### src/rtl/hack_dmux4_rr_arbiter.sv
// ---------------------------------------------------------------------------
// hack_dmux4_rr_arbiter
//
// Round-robin arbiter that shares one 4-way demultiplexed resource (and its
// mux4 return path) among four level-sensitive requesters.
//
// An owner keeps the path while it holds its request, for at most MAX_HOLD
// consecutive cycles. When it reaches that limit it is preempted. Every
// handover goes through one IDLE cycle with no grant, so two owners never
// drive the shared path in back-to-back cycles.
//
// Parameters
//   MAX_HOLD : maximum consecutive grant cycles per ownership (1..2**CNT_W)
//   CNT_W    : width of the hold counter; must be able to hold MAX_HOLD-1
//
// Ports
//   clk     : single clock, rising edge
//   rst_n   : asynchronous, active-low reset
//   req     : level requests, bit i belongs to requester i
//   grant   : one-hot owner, 0000 when the path is free
//   sel     : binary index of the current/last owner (dmux/mux select)
//   valid   : high iff grant != 0; drives the dmux data-in bit
//   timeout : one-cycle pulse in the first IDLE cycle after a preemption
// ---------------------------------------------------------------------------
module hack_dmux4_rr_arbiter #(
    parameter int MAX_HOLD = 16,
    parameter int CNT_W    = 4
) (
    input  logic       clk,
    input  logic       rst_n,
    input  logic [3:0] req,
    output logic [3:0] grant,
    output logic [1:0] sel,
    output logic       valid,
    output logic       timeout
);

    typedef enum logic {
        IDLE = 1'b0,
        OWN  = 1'b1
    } state_t;

    // hold_cnt counts completed grant cycles minus one; at this value the
    // owner has used its full allowance.
    localparam logic [CNT_W-1:0] HOLD_LIMIT = CNT_W'(MAX_HOLD - 1);

    state_t           state_reg,    state_next;
    logic [1:0]       ptr_reg,      ptr_next;
    logic [1:0]       sel_reg,      sel_next;
    logic [CNT_W-1:0] hold_cnt_reg, hold_cnt_next;
    logic             timeout_reg,  timeout_next;

    logic [1:0]       winner;
    logic [1:0]       scan_idx;

    // -----------------------------------------------------------------------
    // Round-robin pick: scan ptr, ptr+1, ptr+2, ptr+3 (mod 4). Walking the
    // offsets from farthest to nearest lets the nearest set bit overwrite,
    // so the last assignment is the highest-priority requester.
    // -----------------------------------------------------------------------
    always_comb begin
        winner   = ptr_reg;
        scan_idx = ptr_reg;
        for (int k = 3; k >= 0; k--) begin
            scan_idx = ptr_reg + 2'(k);
            if (req[scan_idx]) begin
                winner = scan_idx;
            end
        end
    end

    // -----------------------------------------------------------------------
    // Next-state logic
    // -----------------------------------------------------------------------
    always_comb begin
        state_next    = state_reg;
        ptr_next      = ptr_reg;
        sel_next      = sel_reg;
        hold_cnt_next = hold_cnt_reg;
        timeout_next  = 1'b0;

        unique case (state_reg)
            IDLE: begin
                // sel only moves here, on the IDLE->OWN edge; otherwise it
                // keeps pointing at the last owner.
                if (|req) begin
                    state_next    = OWN;
                    sel_next      = winner;
                    hold_cnt_next = '0;
                end
            end

            OWN: begin
                // Only the owner's own request bit matters while owning.
                // A release on the limit cycle is still a release, so the
                // release test comes before the limit test.
                if (!req[sel_reg]) begin
                    state_next = IDLE;
                    ptr_next   = sel_reg + 2'd1;
                end else if (hold_cnt_reg == HOLD_LIMIT) begin
                    state_next   = IDLE;
                    ptr_next     = sel_reg + 2'd1;
                    timeout_next = 1'b1;
                end else begin
                    hold_cnt_next = hold_cnt_reg + CNT_W'(1);
                end
            end

            default: begin
                state_next = IDLE;
            end
        endcase
    end

    // -----------------------------------------------------------------------
    // State registers
    // -----------------------------------------------------------------------
    always_ff @(posedge clk or negedge rst_n) begin
        if (!rst_n) begin
            state_reg    <= IDLE;
            ptr_reg      <= 2'd0;
            sel_reg      <= 2'd0;
            hold_cnt_reg <= '0;
            timeout_reg  <= 1'b0;
        end else begin
            state_reg    <= state_next;
            ptr_reg      <= ptr_next;
            sel_reg      <= sel_next;
            hold_cnt_reg <= hold_cnt_next;
            timeout_reg  <= timeout_next;
        end
    end

    // -----------------------------------------------------------------------
    // Outputs. grant is decoded straight from registered state so it drops
    // in the same cycle that the asynchronous reset lands.
    // -----------------------------------------------------------------------
    genvar gi;
    generate
        for (gi = 0; gi < 4; gi++) begin : g_grant
            assign grant[gi] = (state_reg == OWN) && (sel_reg == 2'(gi));
        end
    endgenerate

    assign valid   = (state_reg == OWN);
    assign sel     = sel_reg;
    assign timeout = timeout_reg;

endmodule

### config.mk
export PLATFORM = asap7
export DESIGN_NAME = hack_dmux4_rr_arbiter
export DESIGN_NICKNAME = d
export VERILOG_FILES = /design/src/rtl/hack_dmux4_rr_arbiter.sv
export SDC_FILE = /design/constraint.sdc
export NUM_CORES = 1
export LEC_CHECK = 0
export BUFFER_PORTS_ARGS = -buffer_cell BUFx2_ASAP7_75t_R
export CORE_MARGIN = 0.5
export CORE_UTILIZATION = 45
export CORNER = BC
export DETAILED_ROUTE_END_ITERATION = 8
export PLACE_DENSITY = 0.71
export SYNTH_ARGS = -nofsm -noshare
export SYNTH_HDL_FRONTEND = slang
export SYNTH_SLANG_ARGS = --single-unit
### constraint.sdc
# times in ps, capacitances in fF
create_clock -name clk -period 190 [get_ports clk]
set_input_delay 0 -clock clk [delete_from_list [all_inputs] [get_ports clk]]
set_output_delay 0 -clock clk [all_outputs]
set_load 1 [all_outputs]
==> qor.csv <==
metric;value;unit
Fin. Hold Viols;0;
share of post-route cells with drive strength above 1;0.386;
fill cell count;137;
relative slew slack;0.828;
clock sink count;10;
endpoints failing setup;0;
Max FO, Critical Path;7;
# H-tree levels;1;
num rows;18;
Setup CP Type;flop to flop;
cts bufs inserted;3;
Synth top cells by count;12 x INVx1, 10 x DFFASRHQNx1, 6 x NOR2x1;
Peak Freq;5.69;GHz
peak supply drop;11.1;mV
area post-placement;13.5;µm²
Initial Utilization;0.470;
gpl congestion;0.524;
pin count of the biggest net entering global routing;11;
top post-synthesis cells by area;DFFASRHQNx1 34%, AOI211x1 6.2%, INVx1 4.7%, NOR2x1 4.7%, AND2x4 3.9%;
DRC;0;
post-DR vias/cell;5.72;
CTS tree;built;
TritonRoute pass-1 iters;4;
cells after synthesis;87;
GR peak layer;M2;
Power per Cell Area;38800;mW/mm²
Antenna Cells;0;
Ys Warns;1;
I/O pins;14;
Avg Synthesized Cell Area;0.129;µm²
WL/cell;1.26;µm
clock latency on the worst-skew pair;28;ps
leading area contributor after synthesis;DFFASRHQNx1;
clock buffer depth;2;
status;complete, no violations;
#FFs+latches synth;10;
Clock Skews;1.76;ps
CORE AREA;23.9;µm²
# port buffers;13;
CP Capture Type;flop;
final setup TNS;0;ps
DR iter-0 viols;3;
Die Ht;5.99;µm
top_reg_cell synth;DFFASRHQNx1;
min cycle time layout;176;ps
Layout Nets;122;
unrepaired setup endpoints after global routing;false;
Die Width;5.99;µm
first-pass GRT wire length;345;µm
Clock Root Buffer;BUFx2;
grt ovf;0;
Overall Global Routing Usage;0.0758;
synth unique cells;30;
Slew Viols, Final;0;
Worst EP required;206;ps
Netlist Area Pre-Place;11.2;µm²
share of the synthesized area in the top cell type;0.338;
ys async rst share;1.00;
M4 Resource Use GR;0.0194;
via count;858;
CP Data Arrival Time;192;ps
crit start category;flop;
HP Class;input pin to async pin;
period utilization;0.926;
vias in the first global route;819;
Global Route M3 Usage;0.150;
Max Cap Violations;0;
die area;35.9;µm²
Pleak;7.01;nW
most common cell in the netlist;INVx1;
Detailed Place HPWL;155;µm
layout overhead on the synthesized area;24.2;%
Largest register FFs;4;
M2 GRT Util;0.174;
worst hold slack;5.54;ps
number of routed nets with antenna violations;0;
worst r2r path cells;5;
Setup Fix Bufs, Post-CTS;0;
sequential area share after synthesis;0.338;
clk slew on worst S/H paths;13;ps
Slew @ Worst Pin;55.0;ps
cell area after layout;13.9;µm²
final wirelength;189;µm
-- worst paths after layout --
kind | slack, ps | end | start
max in group asynchronous | 173 | timeout$_DFF_PN0_ | rst_n
min in group clk | 19 | hold_cnt_reg[3]$_DFFE_PN0P_ | req[0]
max reg2reg | 14 | hold_cnt_reg[2]$_DFFE_PN0P_ | sel[0]$_DFFE_PN0P_
min reg2reg | 52 | hold_cnt_reg[0]$_DFFE_PN0P_ | hold_cnt_reg[0]$_DFFE_PN0P_
max | 14 | hold_cnt_reg[2]$_DFFE_PN0P_ | sel[0]$_DFFE_PN0P_
min | 6 | sel[0]$_DFFE_PN0P_ | rst_n
-- through the flow --
step / utilization / total power [mW] / instances / setup slack (ps)
floorplan: - / 0.441 / 96 / 26.8
global placement: 0.565 / 0.492 / 144 / 17.6
detailed placement: 0.565 / 0.495 / 144 / 14.7
CTS: 0.584 / 0.542 / 150 / 14.6
global route: 0.584 / 0.563 / 150 / 10.1
finish: 0.584 / 0.541 / 150 / 14.2
-- layout make-up --
type	count	area, µm²	area share
Sequential cell	10	3.79	0.272
Tap cell	36	1.05	0.0753
Timing Repair Buffer	19	1.43	0.103
Inverter	14	0.671	0.0481
Tie cell	10	0.437	0.0314
Multi-Input combinational cell	58	6.34	0.455
Clock buffer	3	0.219	0.0157
-- cell usage in the layout, fill, tap and decap left out, types with 2 or more instances in the layout --
cell / netlist / routed
AND2x2: 3 / 3
AND2x4: 3 / 3
OA21x2: 3 / 3
BUFx2: 2 / 19
OR4x1: 4 / 4
AND4x1: 2 / 2
NAND2x1: 5 / 5
AND3x1: 4 / 4
AOI211x1: 4 / 4
OR3x1: 4 / 4
INVx1: 12 / 12
OAI21x1: 2 / 2
OA211x2: 2 / 2
AO21x2: 3 / 3
DFFASRHQNx1: 10 / 10
TIEHIx1: 1 / 10
BUFx3: 1 / 3
AO21x1: 5 / 5
NOR2x1: 6 / 6
-- routing by layer --
layer  wire length [µm]  up-vias
M1                    -      345
M5                    4        0
M2                   74      451
M7                    0        -
M4                   16        6
M3                   93       56
M6                    0        0
-- logic make-up after synthesis --
family / share of synthesized area
AOI/OAI and AO/OA: 0.269
xor gates and xnor gates: 0.0143
other: 0.00390
DFF: 0.338
buffers and inverters: 0.0935
and+or+nand+nor: 0.282
-- critical path, cell delays in order, from the launching register on --
cell	delay [ps]
DFFASRHQNx1	60
AND2x4	24
AO21x2	19
AO22x2	27
NAND2x1	10
AO33x2	22
-- report_power, final --
| group | total, mW | internal [mW] | switching (mW) |
|---|---|---|---|
| sequential | 0.161 | 0.115 | 0.0469 |
| clock | 0.0453 | 0.0212 | 0.0241 |
| combinational | 0.334 | 0.171 | 0.162 |
| total | 0.541 | 0.307 | 0.233 |
-- timing repair --
action / in CTS / in global routing
hold buffers: 3 / 0
endpoints found under the hold margin: 10 / 0
resized for setup: 0 / 0
(Power assumes the default switching activity.)
